**config.mk**
```make
export PLATFORM = ihp-sg13g2
export DESIGN_NAME = tbird_signal_sequencer
export DESIGN_NICKNAME = d
export VERILOG_FILES = /design/src/rtl/tbird_signal_sequencer.sv
export SDC_FILE = /design/constraint.sdc
export NUM_CORES = 1
export LEC_CHECK = 0
export BUFFER_PORTS_ARGS = -buffer_cell sg13g2_buf_2
export CORE_AREA = 18 18 81 84
export CTS_CLUSTER_SIZE = 6
export DETAILED_ROUTE_END_ITERATION = 10
export DIE_AREA = 0 0 99 102
export GPL_ROUTABILITY_DRIVEN = 0
export PLACE_DENSITY = 0.67
export SLEW_MARGIN = 25
export SYNTH_ARGS = -nofsm -noshare
export SYNTH_HDL_FRONTEND = slang
export SYNTH_SLANG_ARGS = --single-unit
```
**constraint.sdc**
```tcl
create_clock -name clk -period 1.2 [get_ports clk]
set_input_delay 0.06 -clock clk [delete_from_list [all_inputs] [get_ports clk]]
set_output_delay 0.06 -clock clk [all_outputs]
set_load 0.03 [all_outputs]
```
**src/rtl/tbird_signal_sequencer.sv**
```systemverilog
// Thunderbird tail-lamp sequencer: arbitrates turn/hazard/brake requests and
// paces the lamp sequence with a tick prescaler. All outputs are registered.
module tbird_signal_sequencer #(
    parameter int TICK_DIV = 4
) (
    input  logic clk,
    input  logic reset,
    input  logic left,
    input  logic right,
    input  logic hazard,
    input  logic brake,
    output logic Lc,
    output logic Lb,
    output logic La,
    output logic Ra,
    output logic Rb,
    output logic Rc,
    output logic busy,
    output logic haz_active
);

    localparam int CW = $clog2(TICK_DIV + 1);

    typedef enum logic [3:0] {
        IDLE, L1, L2, L3, LOFF, R1, R2, R3, ROFF, HON, HOFF
    } state_t;

    state_t          r_state;
    state_t          w_next;
    state_t          w_arb;
    logic [CW-1:0]   r_cnt;
    logic [CW-1:0]   w_cnt_next;
    logic            w_tick;
    logic            w_haz_req;
    logic [5:0]      w_lamps;      // {Lc,Lb,La,Ra,Rb,Rc}
    logic [5:0]      r_lamps;
    logic            r_busy;
    logic            r_haz_active;

    assign w_haz_req = hazard | (left & right);
    assign w_tick    = (r_state != IDLE) && (r_cnt == CW'(TICK_DIV - 1));

    always_comb begin
        if (w_haz_req)  w_arb = HON;
        else if (left)  w_arb = L1;
        else if (right) w_arb = R1;
        else            w_arb = IDLE;
    end

    // NOTE: every combinational output gets a default first so no path
    // through the case can leave it unassigned and infer a latch.
    always_comb begin
        w_next = r_state;
        case (r_state)
            IDLE:    w_next = w_arb;
            L1:      if (w_tick) w_next = w_haz_req ? HON : L2;
            L2:      if (w_tick) w_next = w_haz_req ? HON : L3;
            L3:      if (w_tick) w_next = w_haz_req ? HON : LOFF;
            R1:      if (w_tick) w_next = w_haz_req ? HON : R2;
            R2:      if (w_tick) w_next = w_haz_req ? HON : R3;
            R3:      if (w_tick) w_next = w_haz_req ? HON : ROFF;
            LOFF,
            ROFF,
            HOFF:    if (w_tick) w_next = w_arb;
            HON:     if (w_tick) w_next = HOFF;
            default: w_next = IDLE;
        endcase
    end

    // Every tick changes state, so one clear condition covers both cases.
    always_comb begin
        w_cnt_next = r_cnt + CW'(1);
        if (r_state == IDLE || w_next != r_state) begin
            w_cnt_next = '0;
        end
    end

    // Decode from next-state so the lamps load on the same edge as the state.
    always_comb begin
        w_lamps = 6'b000_000;
        case (w_next)
            L1:      w_lamps = 6'b001_000;
            L2:      w_lamps = 6'b011_000;
            L3:      w_lamps = 6'b111_000;
            R1:      w_lamps = 6'b000_100;
            R2:      w_lamps = 6'b000_110;
            R3:      w_lamps = 6'b000_111;
            HON:     w_lamps = 6'b111_111;
            default: w_lamps = 6'b000_000;
        endcase
        if (brake) begin
            case (w_next)
                IDLE:                w_lamps      = 6'b111_111;
                L1, L2, L3, LOFF:    w_lamps[2:0] = 3'b111;
                R1, R2, R3, ROFF:    w_lamps[5:3] = 3'b111;
                default:             ;
            endcase
        end
    end

    // NOTE: sequential state uses non-blocking assignments so every register
    // samples pre-edge values regardless of statement order.
    always_ff @(posedge clk or posedge reset) begin
        if (reset) begin
            r_state      <= IDLE;
            r_cnt        <= '0;
            r_lamps      <= '0;
            r_busy       <= 1'b0;
            r_haz_active <= 1'b0;
        end else begin
            r_state      <= w_next;
            r_cnt        <= w_cnt_next;
            r_lamps      <= w_lamps;
            r_busy       <= (w_next != IDLE);
            r_haz_active <= (w_next == HON) || (w_next == HOFF);
        end
    end

    assign {Lc, Lb, La, Ra, Rb, Rc} = r_lamps;
    assign busy       = r_busy;
    assign haz_active = r_haz_active;

endmodule
```
**ihp-sg13g2_excerpts/config.mk**
```make
# Some lines of ihp-sg13g2/config.mk
# The design's config.mk overrides what is set with ?=.
export DONT_USE_CELLS += \
sg13g2_lgcp_1 \
sg13g2_sighold \
sg13g2_slgcp_1 \
sg13g2_dfrbp_2
export CORE_MARGIN ?= 17.5
export PLACE_DENSITY ?= 0.65
export MIN_ROUTING_LAYER    ?= Metal2
export MAX_ROUTING_LAYER    ?= Metal5
```
**ihp-sg13g2_excerpts/tech.lef**
```lef
# Some lines of ihp-sg13g2/lef/sg13g2_tech.lef
LAYER Metal2
  TYPE ROUTING ;
  DIRECTION VERTICAL ;
  PITCH 0.48 ;
  WIDTH 0.20 ;
END Metal2
LAYER Metal3
  TYPE ROUTING ;
  DIRECTION HORIZONTAL ;
  PITCH 0.42 ;
  WIDTH 0.20 ;
END Metal3
LAYER Metal4
  TYPE ROUTING ;
  DIRECTION VERTICAL ;
  PITCH 0.48 ;
  WIDTH 0.20 ;
END Metal4
LAYER Metal5
  TYPE ROUTING ;
  DIRECTION HORIZONTAL ;
  PITCH 0.42 ;
  WIDTH 0.20 ;
END Metal5
# Some lines of ihp-sg13g2/lef/sg13g2_stdcell.lef
SITE CoreSite
  CLASS CORE ;
  SIZE 0.48 BY 3.78 ;
END CoreSite
```
**ihp-sg13g2_excerpts/setRC.tcl**
```tcl
# Some lines of ihp-sg13g2/setRC.tcl
# kohm/um and pF/um, for estimates until the routed wires are extracted.
set_layer_rc -layer Metal2 -resistance 2.53519E-03 -capacitance 1.69121E-04
set_layer_rc -layer Metal3 -resistance 1.54329E-03 -capacitance 1.82832E-04
set_layer_rc -layer Metal4 -resistance 6.31424E-04 -capacitance 1.66454E-04
set_layer_rc -layer Metal5 -resistance 6.84051E-04 -capacitance 8.57431E-05
set_wire_rc -signal -resistance 2.07259E-03 -capacitance 1.73072E-04
set_wire_rc -clock -resistance 2.48603E-03 -capacitance 1.44812E-04
```
**ihp-sg13g2_excerpts/cells.lib**
```liberty
/* Parts of the Liberty data used for synthesis and timing (excerpt, values as in the source). It
   holds, for a selection of cell families, the type with the most instances after synthesis (run
   1). Some cells of the worst setup path after layout (run 1) are included. Delay tables are given
   for some arcs of that path, cut to the rows and columns near its slews and loads. Where several
   tables fit an arc's edges, the slowest sets its delay; tables that set no delay on this path are
   left out. The other tables are samples, cut to their first index points. Other cells, attributes
   and tables are omitted. */
/* ihp-sg13g2/lib/sg13g2_stdcell_typ_1p20V_25C.lib */
library (sg13g2_stdcell_typ_1p20V_25C) {
  delay_model : table_lookup;
  capacitive_load_unit (1,pf);
  leakage_power_unit : "1pW";
  time_unit : "1ns";
  voltage_unit : "1V";
  nom_temperature : 25;
  nom_voltage : 1.2;
  operating_conditions (sg13g2_stdcell_typ_1p20V_25C) {
    process : 1;
    temperature : 25;
    voltage : 1.2;
  }
  lu_table_template (TIMING_DELAY_7x7ds1) {
    variable_1 : input_net_transition;
    variable_2 : total_output_net_capacitance;
  }
  power_lut_template (passive_POWER_7x1ds1) {
    variable_1 : input_transition_time;
  }
  cell (sg13g2_a21oi_1) {
    area : 9.072;
    pin (Y) {
      direction : "output";
      function : "!((A1*A2)+B1)";
      timing () {
        related_pin : "B1";
        timing_sense : negative_unate;
        timing_type : combinational;
        when : "(A1 * !A2)";
        cell_fall (TIMING_DELAY_7x7ds1) {
          index_1 ("0.0186, 0.0966");
          index_2 ("0.001, 0.0234");
          values ( \
            "0.0222611, 0.0743531", \
            "0.0440485, 0.120523" \
          );
        }
      }
    }
    pin (A1) {
      direction : "input";
      capacitance : 0.00301392;
    }
    pin (A2) {
      direction : "input";
      capacitance : 0.00304949;
    }
    pin (B1) {
      direction : "input";
      capacitance : 0.00287829;
    }
  }
  cell (sg13g2_buf_8) {
    area : 23.5872;
    pin (X) {
      direction : "output";
      function : "A";
      timing () {
        related_pin : "A";
        timing_sense : positive_unate;
        timing_type : combinational;
        cell_rise (TIMING_DELAY_7x7ds1) {
          index_1 ("0.0186, 0.0966");
          index_2 ("0.001, 0.1872");
          values ( \
            "0.0558704, 0.128711", \
            "0.0936785, 0.167695" \
          );
        }
      }
    }
    pin (A) {
      direction : "input";
      capacitance : 0.00856578;
    }
  }
  cell (sg13g2_dfrbpq_1) {
    area : 48.9888;
    cell_leakage_power : 510.516;
    pin (Q) {
      direction : "output";
      function : "IQ";
    }
    pin (CLK) {
      direction : "input";
      capacitance : 0.00276968;
      internal_power () {
        rise_power (passive_POWER_7x1ds1) {
          index_1 ("0.0186, 0.0966");
          values ( \
            "0.0110468, 0.0106605" \
          );
        }
      }
    }
    pin (D) {
      direction : "input";
      capacitance : 0.00141962;
    }
    pin (RESET_B) {
      direction : "input";
      capacitance : 0.00508666;
    }
    ff (IQ,IQN) {
      clear : "RESET_B'";
      clocked_on : "CLK";
      next_state : "D";
    }
  }
  cell (sg13g2_dfrbpq_2) {
    area : 50.8032;
    pin (Q) {
      direction : "output";
      function : "IQ";
      timing () {
        related_pin : "CLK";
        timing_sense : non_unate;
        timing_type : rising_edge;
        cell_fall (TIMING_DELAY_7x7ds1) {
          index_1 ("0.0186, 0.0966");
          index_2 ("0.001, 0.0468, 0.078");
          values ( \
            "0.166796, 0.229169, 0.264228", \
            "0.204373, 0.266674, 0.301771" \
          );
        }
      }
    }
    pin (CLK) {
      direction : "input";
      capacitance : 0.00277906;
    }
    pin (D) {
      direction : "input";
      capacitance : 0.00142328;
    }
    pin (RESET_B) {
      direction : "input";
      capacitance : 0.00513072;
    }
    ff (IQ,IQN) {
      clear : "RESET_B'";
      clocked_on : "CLK";
      next_state : "D";
    }
  }
  cell (sg13g2_inv_1) {
    area : 5.4432;
    cell_leakage_power : 63.0032;
    pin (Y) {
      direction : "output";
      function : "!(A)";
    }
    pin (A) {
      direction : "input";
      capacitance : 0.00286745;
    }
  }
  cell (sg13g2_nand3b_1) {
    area : 12.7008;
    pin (Y) {
      direction : "output";
      function : "!(!A_N*B*C)";
      timing () {
        related_pin : "A_N";
        timing_sense : positive_unate;
        timing_type : combinational;
        cell_fall (TIMING_DELAY_7x7ds1) {
          index_1 ("0.0186, 0.0966");
          index_2 ("0.001, 0.0234");
          values ( \
            "0.0761481, 0.214057", \
            "0.107709, 0.245637" \
          );
        }
      }
    }
    pin (A_N) {
      direction : "input";
      capacitance : 0.00222256;
    }
    pin (B) {
      direction : "input";
      capacitance : 0.00297309;
    }
    pin (C) {
      direction : "input";
      capacitance : 0.00298984;
    }
  }
  cell (sg13g2_nor2_1) {
    area : 7.2576;
    cell_leakage_power : 82.9235;
    pin (Y) {
      direction : "output";
      function : "!(A+B)";
    }
    pin (A) {
      direction : "input";
      capacitance : 0.00304068;
    }
    pin (B) {
      direction : "input";
      capacitance : 0.00291906;
    }
  }
  cell (sg13g2_o21ai_1) {
    area : 9.072;
    cell_leakage_power : 126.64;
    pin (Y) {
      direction : "output";
      function : "!((A1+A2)*B1)";
      timing () {
        related_pin : "A1";
        timing_sense : negative_unate;
        timing_type : combinational;
        cell_fall (TIMING_DELAY_7x7ds1) {
          index_1 ("0.0186, 0.0966");
          index_2 ("0.001, 0.0234, 0.039");
          values ( \
            "0.0463427, 0.141384, 0.206096", \
            "0.0732122, 0.176555, 0.241735" \
          );
        }
      }
    }
    pin (A1) {
      direction : "input";
      capacitance : 0.00337155;
    }
    pin (A2) {
      direction : "input";
      capacitance : 0.0033406;
    }
    pin (B1) {
      direction : "input";
      capacitance : 0.00320963;
    }
  }
}
```
Use of the excerpt's cells after synthesis (run 1)
{"cell": "dfrbpq_1", "n": 15, "area_um2": 734.8}
{"cell": "o21ai_1", "n": 15, "area_um2": 136.1}
{"cell": "nor2_1", "n": 11, "area_um2": 79.8}
{"cell": "inv_1", "n": 10, "area_um2": 54.4}
{"cell": "a21oi_1", "n": 9, "area_um2": 81.6}
{"cell": "nand3b_1", "n": 1, "area_um2": 12.7}
{"cell": "other types (25)", "n": 63, "area_um2": 696.5}
{"cell": "total", "n": 124, "area_um2": 1796.1}

Worst setup path after layout (run 1), arc by arc
With extracted wires. A load is pins plus wire; the timer also models wire resistance, so a delay can differ from the table's value at that load.
{"block": "layout_path_start", "path_type": "register to register", "launch_clock_arrival_ns": 0.1808}
{"cell": "dfrbpq_2", "pins": "CLK->Q", "edges": "rise->fall", "wire_delay_in_ns": 0.0000, "in_slew_ns": 0.0497, "output_load_pF": 0.0072, "cell_delay_ns": 0.1902, "t_out_ns": 0.3710}
{"cell": "nand3b_1", "pins": "A_N->Y", "edges": "fall->fall", "wire_delay_in_ns": 0.0001, "in_slew_ns": 0.0254, "output_load_pF": 0.0099, "cell_delay_ns": 0.1334, "t_out_ns": 0.5045}
{"cell": "buf_8", "pins": "A->X", "edges": "fall->fall", "wire_delay_in_ns": 0.0001, "in_slew_ns": 0.1044, "output_load_pF": 0.0337, "cell_delay_ns": 0.1144, "t_out_ns": 0.6190}
{"cell": "a22oi_1", "pins": "A2->Y", "edges": "fall->rise", "wire_delay_in_ns": 0.0002, "in_slew_ns": 0.0301, "output_load_pF": 0.0043, "cell_delay_ns": 0.0850, "t_out_ns": 0.7042}
{"cell": "o21ai_1", "pins": "A1->Y", "edges": "rise->fall", "wire_delay_in_ns": 0.0000, "in_slew_ns": 0.0778, "output_load_pF": 0.0071, "cell_delay_ns": 0.0944, "t_out_ns": 0.7987}
{"cell": "a221oi_1", "pins": "B2->Y", "edges": "fall->rise", "wire_delay_in_ns": 0.0001, "in_slew_ns": 0.0639, "output_load_pF": 0.0093, "cell_delay_ns": 0.1984, "t_out_ns": 0.9972}
{"cell": "buf_2", "pins": "A->X", "edges": "rise->rise", "wire_delay_in_ns": 0.0001, "in_slew_ns": 0.1794, "output_load_pF": 0.0159, "cell_delay_ns": 0.1425, "t_out_ns": 1.1398}
{"cell": "buf_4", "pins": "A->X", "edges": "rise->rise", "wire_delay_in_ns": 0.0002, "in_slew_ns": 0.0480, "output_load_pF": 0.0130, "cell_delay_ns": 0.0964, "t_out_ns": 1.2364}
{"cell": "buf_8", "pins": "A->X", "edges": "rise->rise", "wire_delay_in_ns": 0.0002, "in_slew_ns": 0.0311, "output_load_pF": 0.0381, "cell_delay_ns": 0.0763, "t_out_ns": 1.3129}
{"cell": "a21oi_1", "pins": "B1->Y", "edges": "rise->fall", "wire_delay_in_ns": 0.0006, "in_slew_ns": 0.0317, "output_load_pF": 0.0040, "cell_delay_ns": 0.0334, "t_out_ns": 1.3468}
{"cell": "o21ai_1", "pins": "A2->Y", "edges": "fall->rise", "wire_delay_in_ns": 0.0000, "in_slew_ns": 0.0467, "output_load_pF": 0.0066, "cell_delay_ns": 0.1087, "t_out_ns": 1.4556}
{"cell": "nand3_1", "pins": "A->Y", "edges": "rise->fall", "wire_delay_in_ns": 0.0001, "in_slew_ns": 0.1003, "output_load_pF": 0.0028, "cell_delay_ns": 0.0823, "t_out_ns": 1.5379}
{"block": "layout_path_end", "arrival_ns": 1.5380, "required_ns": 1.2646, "setup_slack_ns": -0.2734}

==> results of run 1 <==
placed cells by master (no fill, tap or decap), types with 3 or more instances in the layout:
master,netlist,final
dfrbpq_2,0,5
nand2b_1,4,4
nand2_1,6,5
a21oi_1,9,6
and3_1,3,3
buf_8,0,6
buf_2,2,24
nor3_1,5,5
nor2b_1,3,3
and2_1,3,3
inv_1,10,8
a21oi_2,0,3
nor2_1,11,9
o21ai_1,15,15
a22oi_1,5,5
buf_1,1,43
nand3_1,3,3
dfrbpq_1,15,10
inv_2,1,3
or2_1,6,6
through the flow:
| step | area [sq um] | total power, mW |
|---|---|---|
| after CTS | 2337 | 2.997 |
| after detailed placement | 2217 | 2.719 |
| after global routing | 2468 | 3.446 |
| after floorplan | 1804 | 2.093 |
| after global placement | 2217 | 2.674 |
| final | 2468 | 3.216 |
per-layer routing:
metal	part of all wire	GRT usage	vias to the layer above
Metal1	-	-	575
Metal2	0.58	0.1622	477
Metal4	0.051	0.0004701	0
Metal5	0	0	-
Metal3	0.37	0.07284	50
critical path: stages, from the launching register on:
cell and delay, ns:
dfrbpq_2 0.19, nand3b_1 0.13, buf_8 0.11, a22oi_1 0.09
o21ai_1 0.09, a221oi_1 0.20, buf_2 0.14, buf_4 0.10
buf_8 0.08, a21oi_1 0.03, o21ai_1 0.11, nand3_1 0.08
where the power goes:
| group | total [mW] | switching, mW | internal [mW] |
|---|---|---|---|
| registers | 1.11 | 0.0801 | 1.03 |
| logic | 1.88 | 0.950 | 0.927 |
| clock network | 0.226 | 0.122 | 0.104 |
| total | 3.22 | 1.15 | 2.06 |
repair_timing:
| action | CTS | global route |
|---|---|---|
| gates resized for setup | 9 | 15 |
| endpoints found under the setup margin | 12 | 15 |
| pin swaps | 5 | 11 |
| setup buffers | 3 | 5 |
kinds of logic (layout without fill, tap and decap cells):
kind of cell           after synthesis  count (layout)
multiplexers                         2               2
XOR/XNOR                             4               4
AO/OA/AOI/OAI                       32              32
flip-flops                          15              15
AND/OR/NAND/NOR                     53              53
buffers and inverters               18              86
sequential cells by signal (all words and copies together), names as in the netlist:
register    cells
r_lamps         6
haz_active      1
r_cnt           3
r_state         4
busy            1
final timing paths:
kind	endpoint	slack (ns)
worst max-delay path	r_lamps[4]$_DFF_PP0_	-0.27
worst min-delay path	r_lamps[3]$_DFF_PP0_	0.10
worst max register to register	r_lamps[4]$_DFF_PP0_	-0.27
worst min register to register	r_cnt[0]$_DFF_PP0_	0.36
max in group asynchronous	r_lamps[2]$_DFF_PP0_	0.79
min in group asynchronous	r_state[2]$_DFF_PP0_	0.13
final cells by class:
| cell class | instances | area (sq um) | area share |
|---|---|---|---|
| sequential | 15 | 743.9 | 0.3015 |
| inverter | 11 | 78.02 | 0.03162 |
| timing repair buffer | 67 | 626.0 | 0.2537 |
| multi-input combinational | 91 | 954.4 | 0.3868 |
| clock buffer | 7 | 59.88 | 0.02426 |
| clock inverter | 1 | 5.443 | 0.002206 |
==> metrics.csv, run 1 <==
stage,metric,value,unit
sta,worst setup margin,-0.2734,ns
synthesis,Yosys warning count,1,
synthesis,top cell type by total area after synthesis,dfrbpq_1,
global_route,initial antenna violation count,0,
cts,htree depth,2,
cts,CTS tree,built,
cts,total clock sinks,15,
sta,fmax,678.7,MHz
synthesis,Post-Syn Nets,130,
cts,CTS buffer count,5,
pwr,pwr dens,1303,nW/um^2
die,Die Y,102,microns
synthesis,simple-gate share of the synthesized area,0.2829,
synthesis,Gate Count Post-Synth,124,
synthesis,compound-cell area share of the yosys netlist,0.1747,
sta,Final period util,1.228,
pwr,VDD IR max,16.14,mV
route,WL Metal2,2259,microns
sta,normalized max-slew margin,0.9192,
layout,share of layout cells above drive strength 1,0.2604,
sta,worst-margin pin slew,0.2025,ns
cts,largest buffer count on any clock path,2,
outcome,status,"finished, violations left",
route,Routed Antenna Nets,0,
hold_path,worst hold stages,3,
die,Core Rows,17,
worst_setup_path,crit path DAT,1.54,ns
layout,Layout fillers,218,
synthesis,Commonest cells post-synth,"15 x dfrbpq_1, 15 x o21ai_1, 11 x nor2_1",
worst_setup_path,Crit. Startpoint,r_cnt[2]$_DFF_PP0_,
synthesis,register bit total from synthesis,15,
route,DRT Pass-1 Iters,4,
synthesis,area fraction of the dominant cell type after synthesis,0.4091,
synthesis,XOR/XNOR Fraction of Synth Area,0.03233,
worst_setup_path,crit path kind,flip-flop to flip-flop,
route,# DRC,0,
global_route,pin count of the biggest net entering global routing,9,
pwr,Pleak,111.4,nW
worst_setup_path,R2R depth,11,
die,full die area,10100,sq um
cts,Worst-Skew Late Latency,0.19,ns
die,Core Footprint,4010,sq um
worst_setup_path,R2R Path Start,r_cnt[2]$_DFF_PP0_,
global_route,vias in the first global route,1029,
flow_run,max-cap check violation count,0,
sta,setup_tns,-2.601,ns
place,placed cell count,176,
route,Metal3 WL,1439,microns
synthesis,sequential fraction of the synthesis area,0.4091,
hold_path,HP Class,primary input to flip-flop,
global_route,GR Overflow Total,0,
synthesis,Synth area leaders,"dfrbpq_1 41%, o21ai_1 7.6%, a21oi_1 4.5%, nor2_1 4.4%, buf_4 3.2%",
layout,nets,197,
outcome,failing checks,negative setup slack,
sta,Max Slew Vio Count,0,
route,drt total wl,3897,microns
worst_setup_path,crit end category,flip-flop,
synthesis,post-synth cell types,31,
die,Die W,99,microns
synthesis,Main synth FF type,dfrbpq_1,
sta,max-fanout violation count,0,
global_route,gr usage total,0.05653,
sta,RSZ-0062 raised after global routing,yes,
place,Port-buffer cells,13,
route,via-per-instance ratio,5.740,
hold_path,hold_sp,brake,
layout,ANT cells,0,
die,TAP cells,0,
cts,clock root buffer,buf_2,
layout,fin cells,192,
route,DR WL/cell,20.30,microns
global_route,global-route wire length before repair,6206,microns
worst_setup_path,"Max FO, Critical Path",8,
place,hpwl dp,2940,microns
route,WL Metal4,198,microns
layout,Area Growth Syn to Fin,37.37,%
worst_setup_path,Crit path required time,1.26,ns
synthesis,Synth Area per Inst,14.49,sq um
sta,Final Hold Fails,0,
synthesis,mux cell area share after synthesis,0.02020,
worst_setup_path,Startpoint Class,flip-flop,
place,"worst slack, placed",-0.1997,ns
sta,Final Skew,0.01356,ns
cts,hold-fix buffers at CTS,0,
sta,Hold Slack,0.1041,ns
die,I/O Pins,14,
layout,fin util,0.6154,
die,Starting Density,0.4480,
synthesis,main combinational cell family by area after synthesis,simple AND/OR/NAND/NOR gates,
sta,final setup fails,11,
cts,"CTS clk-pin slew, worst paths",0.05,ns
route,DR iter-0 viols,97,
route,via count,1102,
synthesis,synthesized area,1796,sq um
sta,Tmin final,1.473,ns
Power figures use the tool's default switching activity.
==> run 2, diff against run 1 <==
--- a/config.mk
+++ b/config.mk
@@ -12,7 +12,7 @@
 export DIE_AREA = 0 0 99 102
 export GPL_ROUTABILITY_DRIVEN = 0
 export PLACE_DENSITY = 0.67
-export SLEW_MARGIN = 25
+export RECOVER_POWER = 100
 export SYNTH_ARGS = -nofsm -noshare
 export SYNTH_HDL_FRONTEND = slang
 export SYNTH_SLANG_ARGS = --single-unit
==> run 2 against run 1 <==
Against the previous run:
- worst hold slack about the same
- the run still ends with negative setup slack unresolved
- critical path depth unchanged
- clock-buffer cell count unchanged
- first-iteration DRC count down 1.0%
- sequential cell count unchanged
- final area down 0.59%
- setup slack better by 0.0010 ns
==> metrics.csv, run 2 (synthesis gave the netlist of run 1 again) <==
stage,metric,value,unit,change
outcome,status,"finished, violations left",,
outcome,failing checks,negative setup slack,,
sta,worst setup margin,-0.2724,ns,+0.001029 ns
cts,CTS buffer count,5,,unchanged
layout,largest registers,"r_lamps x6, r_state x4, r_cnt x3",,
layout,share of layout cells above drive strength 1,0.2188,,-0.04167
layout,max reg flops,6,,unchanged
layout,Layout fillers,218,,unchanged
flow_run,max-cap check violation count,0,,unchanged
die,Core Footprint,4010,sq um,unchanged
sta,final setup fails,11,,unchanged
cts,"CTS clk-pin slew, worst paths",0.05,ns,about the same
worst_setup_path,crit path kind,flip-flop to flip-flop,,
sta,Tmin final,1.472,ns,-0.001029 ns
die,full die area,10100,sq um,unchanged
layout,post-route cell area,2453,sq um,-0.59%
place,Port-buffer cells,13,,unchanged
hold_path,worst hold stages,3,,unchanged
global_route,pin count of the biggest net entering global routing,9,,unchanged
hold_path,HP Class,primary input to flip-flop,,
global_route,gr usage total,0.05653,,unchanged
worst_setup_path,Startpoint Class,flip-flop,,
route,via count,1098,,-0.36%
worst_setup_path,R2R Path Start,r_cnt[2]$_DFF_PP0_,,
sta,Final period util,1.227,,about the same
route,# DRC,0,,unchanged
global_route,global-route wire length before repair,6206,microns,unchanged
die,I/O Pins,14,,unchanged
pwr,total power,3.192,mW,-0.73%
sta,RSZ-0062 raised after global routing,yes,,
die,Die W,99,microns,unchanged
cts,clock root buffer,buf_2,,
cts,largest buffer count on any clock path,2,,unchanged
global_route,initial antenna violation count,0,,unchanged
layout,Largest Register,r_lamps,,
route,DR iter-0 viols,96,,-1.0%
route,DRT Pass-1 Iters,4,,unchanged
sta,Final Skew,0.01319,ns,-0.0003713 ns
place,placed cell count,176,,unchanged
layout,fin cells,192,,unchanged
worst_setup_path,Crit path required time,1.26,ns,about the same
layout,nets,197,,unchanged
worst_setup_path,crit path DAT,1.54,ns,about the same
worst_setup_path,"Max FO, Critical Path",8,,unchanged
layout,most frequent cells in the layout,"51 x buf_1, 16 x buf_2, 15 x o21ai_1",,
cts,total clock sinks,15,,unchanged
layout,"leading cell type in the layout, fill and taps excluded",buf_1,,
route,via-per-instance ratio,5.719,,-0.36%
die,TAP cells,0,,unchanged
layout,Area Growth Syn to Fin,36.57,%,
worst_setup_path,reg2reg setup slack,-0.27,ns,about the same
cts,CTS tree,built,,
global_route,vias in the first global route,1029,,unchanged
layout,ANT cells,0,,unchanged
route,drt total wl,3896,microns,about the same
place,placed cell area,2217,sq um,unchanged
die,Starting Density,0.4480,,unchanged
place,"worst slack, placed",-0.1997,ns,unchanged
pwr,Pleak,112.0,nW,+0.57%
route,Routed Antenna Nets,0,,unchanged
worst_setup_path,R2R depth,11,,unchanged
sta,max-fanout violation count,0,,unchanged
sta,normalized max-slew margin,0.9196,,about the same
die,Die Y,102,microns,unchanged
die,Core Rows,17,,unchanged
sta,Max Slew Vio Count,0,,unchanged
sta,fmax,679.2,MHz,about the same
pwr,VDD IR max,11.65,mV,-28%
hold_path,hold_sp,brake,,
worst_setup_path,crit end category,flip-flop,,
sta,worst-margin pin slew,0.2015,ns,-0.001017 ns
place,hpwl dp,2940,microns,unchanged
global_route,GR Overflow Total,0,,unchanged
sta,Final Hold Fails,0,,unchanged
pwr,pwr dens,1301,nW/um^2,-0.14%
layout,fin util,0.6118,,-0.003620
cts,hold-fix buffers at CTS,0,,unchanged
cts,Worst-Skew Late Latency,0.19,ns,about the same
worst_setup_path,Crit. Startpoint,r_cnt[2]$_DFF_PP0_,,
route,DR WL/cell,20.29,microns,about the same
hold_path,hold worst-path end,r_lamps[3]$_DFF_PP0_,,
worst_setup_path,FF-to-FF End,r_lamps[4]$_DFF_PP0_,,
cts,htree depth,2,,unchanged
-- run 2: cell types whose count changed in the layout (fill, tap and decap cells not counted) --
cell	previous run	this run
buf_1	43	51
buf_2	24	16
-- run 2: layout make-up --
class | count | area, sq um | area share
multi-input cells | 91 | 954.4 | 0.3891
repair buffers | 67 | 611.5 | 0.2493
flip-flops and latches | 15 | 743.9 | 0.3033
inverters | 11 | 78.02 | 0.03180
clock inverters | 1 | 5.443 | 0.002219
clock buffers | 7 | 59.88 | 0.02441
-- run 2: report_power, final --
group,internal (mW),total [mW],switching [mW]
Sequential,1.03,1.11,0.0777
Clock,0.104,0.226,0.123
Combinational,0.902,1.86,0.953
-- run 2: how the worst max path moves through the flow --
stage,end,cells past startpoint
2_1_floorplan,r_cnt[0]$_DFF_PP0_,9
3_3_place_gp,r_lamps[3]$_DFF_PP0_,9
3_5_place_dp,r_lamps[3]$_DFF_PP0_,9
4_1_cts,r_cnt[0]$_DFF_PP0_,8
5_1_grt,r_lamps[4]$_DFF_PP0_,11
6_report,r_lamps[4]$_DFF_PP0_,11
-- run 2: layer usage --
| layer | up-vias | GRT usage | wire (microns) | part of all wire |
|---|---|---|---|---|
| Metal1 | 576 | - | - | - |
| Metal2 | 479 | 0.1622 | 2269 | 0.58 |
| Metal3 | 43 | 0.07284 | 1466 | 0.38 |
| Metal4 | 0 | 0.0004701 | 160 | 0.041 |
| Metal5 | - | 0 | 0 | 0 |
-- run 2: stage by stage --
step           hold slack [ns]  setup TNS, ns
2_1_floorplan           0.1723       -0.03963
3_3_place_gp            0.2900         -1.076
3_5_place_dp            0.3034         -1.438
4_1_cts                0.09857         -1.234
5_1_grt                0.09771         -3.791
6_report                0.1040         -2.600
-- run 2: worst max-delay path: stages, from the launching register on --
cell	delay (ns)
dfrbpq_2	0.19
nand3b_1	0.13
buf_8	0.11
a22oi_1	0.08
o21ai_1	0.09
a221oi_1	0.20
buf_2	0.14
buf_4	0.10
buf_8	0.08
a21oi_1	0.03
o21ai_1	0.11
nand3_1	0.08
-- run 2: what timing repair did --
item	CTS	global route
resized for setup	9	15
pin swaps	5	11
endpoints found under the setup margin	12	15
setup buffers	3	5
==> run 3, diff against run 2 <==
--- a/config.mk
+++ b/config.mk
@@ -5,13 +5,14 @@
 export SDC_FILE = /design/constraint.sdc
 export NUM_CORES = 1
 export LEC_CHECK = 0
+export ABC_AREA = 1
 export BUFFER_PORTS_ARGS = -buffer_cell sg13g2_buf_2
 export CORE_AREA = 18 18 81 84
 export CTS_CLUSTER_SIZE = 6
 export DETAILED_ROUTE_END_ITERATION = 10
 export DIE_AREA = 0 0 99 102
 export GPL_ROUTABILITY_DRIVEN = 0
-export PLACE_DENSITY = 0.67
+export PLACE_DENSITY = 0.64
 export RECOVER_POWER = 100
 export SYNTH_ARGS = -nofsm -noshare
 export SYNTH_HDL_FRONTEND = slang
==> run 3 against run 2 <==
Against the previous run:
- the run still ends with negative setup slack unresolved
- global-route usage about the same
- sequential power down 5%
- combinational power is 32% lower
- sequential share of layout area is 2.6 points higher
- wire length decreased by 6.7%
- worst hold slack improved by 0.019 ns
- clock skew decreased by 0.0082 ns
- clock power decreased by 15%
- critical path type unchanged
==> metrics.csv, run 3 <==
stage,metric,value,unit,change
sta,Max Slew Vio Count,0,,unchanged
sta,worst setup margin,-0.09634,ns,+0.1760 ns
global_route,vias in the first global route,1036,,+0.68%
pwr,Pleak,116.7,nW,+4.2%
die,TAP cells,0,,unchanged
layout,most frequent cells in the layout,"47 x buf_1, 34 x nand2_1, 14 x nand3_1",,
layout,Layout fillers,242,,+11%
flow_run,max-cap check violation count,0,,unchanged
die,Die Y,102,microns,unchanged
global_route,initial antenna violation count,0,,unchanged
die,Core Rows,17,,unchanged
layout,area of the multi-input gates,968.9,sq um,+1.5%
synthesis,synthesized area,1696,sq um,-5.6%
synthesis,Post-Syn Nets,137,,+5.4%
pwr,VDD IR max,5.176,mV,-56%
cts,largest buffer count on any clock path,2,,unchanged
layout,Area Growth Syn to Fin,33.69,%,
route,DR WL/cell,18.83,microns,-7.2%
global_route,pin count of the biggest net entering global routing,9,,unchanged
die,I/O Pins,14,,unchanged
worst_setup_path,Startpoint Class,flip-flop,,
worst_setup_path,reg2reg setup slack,-0.1,ns,+0.18 ns
sta,RSZ-0062 raised after global routing,yes,,
synthesis,top-count cell post-synth,nand2_1,,
place,placed cell area,2072,sq um,-6.5%
layout,max reg flops,6,,unchanged
sta,Final period util,1.080,,-0.1467
layout,post-route cell area,2268,sq um,-7.5%
route,Metal3 WL,1539,microns,+5.0%
sta,normalized max-slew margin,0.9102,,-0.009439
route,# DRC,0,,unchanged
pwr,pwr dens,1106,nW/um^2,-15%
die,Starting Density,0.4231,,-0.02489
synthesis,Gate Count Post-Synth,131,,+5.6%
global_route,gr usage total,0.05632,,-0.0002086
layout,"leading cell type in the layout, fill and taps excluded",buf_1,,
layout,ANT cells,0,,unchanged
route,DR iter-0 viols,64,,-33%
route,via-per-instance ratio,5.430,,-5.0%
synthesis,Synth area leaders,"dfrbpq_1 43%, nand2_1 18%, nand3_1 7.5%, nor2_1 7.3%, nand2_2 3.9%",,
sta,max-fanout violation count,0,,unchanged
cts,hold-fix buffers at CTS,0,,unchanged
synthesis,post-synth cell types,17,,-45%
synthesis,area fraction of the dominant cell type after synthesis,0.4332,,+0.02402
layout,Largest Register,r_lamps,,
synthesis,Commonest cells post-synth,"41 x nand2_1, 17 x nor2_1, 15 x dfrbpq_1",,
worst_setup_path,"Max FO, Critical Path",5,,-3
global_route,GR Overflow Total,0,,unchanged
layout,nets,200,,+1.5%
layout,fin cells,193,,+0.52%
route,Routed Antenna Nets,0,,unchanged
route,WL Metal2,1902,microns,-16%
cts,htree depth,2,,unchanged
worst_setup_path,crit path DAT,1.35,ns,-0.19 ns
sta,final setup fails,10,,-1
synthesis,sequential fraction of the synthesis area,0.4332,,+0.02402
outcome,failing checks,negative setup slack,,
cts,CTS tree,built,,
synthesis,Main synth FF type,dfrbpq_1,,
sta,Final Skew,0.004973,ns,-0.008215 ns
place,placed cell count,178,,+1.1%
layout,largest registers,"r_lamps x6, r_state x4, r_cnt x3",,
cts,CTS buffer count,5,,unchanged
cts,"CTS clk-pin slew, worst paths",0.04,ns,about the same
hold_path,HP Class,primary input to flip-flop,,
worst_setup_path,Crit path required time,1.25,ns,about the same
synthesis,top cell type by total area after synthesis,dfrbpq_1,,
die,full die area,10100,sq um,unchanged
pwr,total power,2.508,mW,-21%
sta,fmax,771.4,MHz,+14%
place,Port-buffer cells,13,,unchanged
route,via count,1048,,-4.6%
global_route,global-route wire length before repair,6120,microns,-1.4%
route,DRT Pass-1 Iters,4,,unchanged
synthesis,Yosys warning count,1,,unchanged
cts,total clock sinks,15,,unchanged
cts,clock root buffer,buf_2,,
place,hpwl dp,2709,microns,-7.9%
die,Die W,99,microns,unchanged
route,drt total wl,3635,microns,-6.7%
layout,FF+latch area,745.7,sq um,+0.24%
cts,Worst-Skew Late Latency,0.18,ns,about the same
sta,worst-margin pin slew,0.2252,ns,+0.02367 ns
worst_setup_path,crit path kind,flip-flop to flip-flop,,
route,WL Metal4,192,microns,+20%
worst_setup_path,crit end category,flip-flop,,
outcome,status,"finished, violations left",,
sta,Tmin final,1.296,ns,-0.1760 ns
synthesis,register bit total from synthesis,15,,unchanged
sta,Final Hold Fails,0,,unchanged
layout,share of layout cells above drive strength 1,0.2539,,+0.03514
synthesis,Synth Area per Inst,12.95,sq um,-11%
die,Core Footprint,4010,sq um,unchanged
## run 3: final timing paths
path / startpoint / endpoint / cells past startpoint
min: brake / r_lamps[3]$_DFF_PP0_ / 3
max reg2reg: r_cnt[1]$_DFF_PP0_ / r_lamps[0]$_DFF_PP0_ / 10
max in group asynchronous: reset / r_state[1]$_DFF_PP0_ / 3
max: r_cnt[1]$_DFF_PP0_ / r_lamps[0]$_DFF_PP0_ / 10
min reg2reg: r_cnt[0]$_DFF_PP0_ / r_cnt[0]$_DFF_PP0_ / 2
min in group asynchronous: reset / r_lamps[4]$_DFF_PP0_ / 2
## run 3: kinds of logic after synthesis
family,share of synthesized area
simple gates,0.4481
flops,0.4332
buf+inv,0.03529
compound gates,0.04064
xor+xnor,0.04278
## run 3: layer usage
layer   GRT usage  part of all wire
Metal5          0                 0
Metal4   0.001881             0.053
Metal3    0.08138              0.42
Metal2     0.1490              0.52
## run 3: worst max-delay path, stage by stage (launching register included)
cell	delay, ns
dfrbpq_2	0.21
nand2_2	0.06
nor2_2	0.11
nand3_1	0.15
nand2_1	0.07
nand2_2	0.05
nor2_2	0.10
nand3_1	0.13
nand2_1	0.08
nand3_1	0.13
nand3_1	0.08
## run 3: metrics by stage
stage / utilization / hold WS (ns) / setup slack (ns) / TNS, ns
after CTS: 0.5652 / 0.1024 / -0.07583 / -0.4739
after floorplan: - / 0.2042 / 0.04389 / 0
after detailed placement: 0.5167 / 0.2955 / -0.1712 / -1.528
after global routing: 0.5656 / 0.1093 / -0.2493 / -2.258
after global placement: 0.5167 / 0.2846 / -0.1653 / -1.315
final: 0.5656 / 0.1228 / -0.09634 / -0.7400
## run 3: area by class of cell
type,instances,area share
repair buffers,56,0.1952
clock buffers,5,0.02000
multi-input cells,105,0.4272
clock inverters,1,0.002400
inverters,11,0.02640
flip-flops and latches,15,0.3288
## run 3: where the power goes
group,total (mW),switching (mW),internal [mW]
clock,0.191,0.106,0.0846
combinational,1.27,0.776,0.494
sequential,1.05,0.0604,0.987
## run 3: what timing repair did
action                                  in CTS  in global routing
setup buffers                                9                  3
pin swaps                                   11                 10
endpoints found under the setup margin      11                 12
gates resized for setup                     20                  5
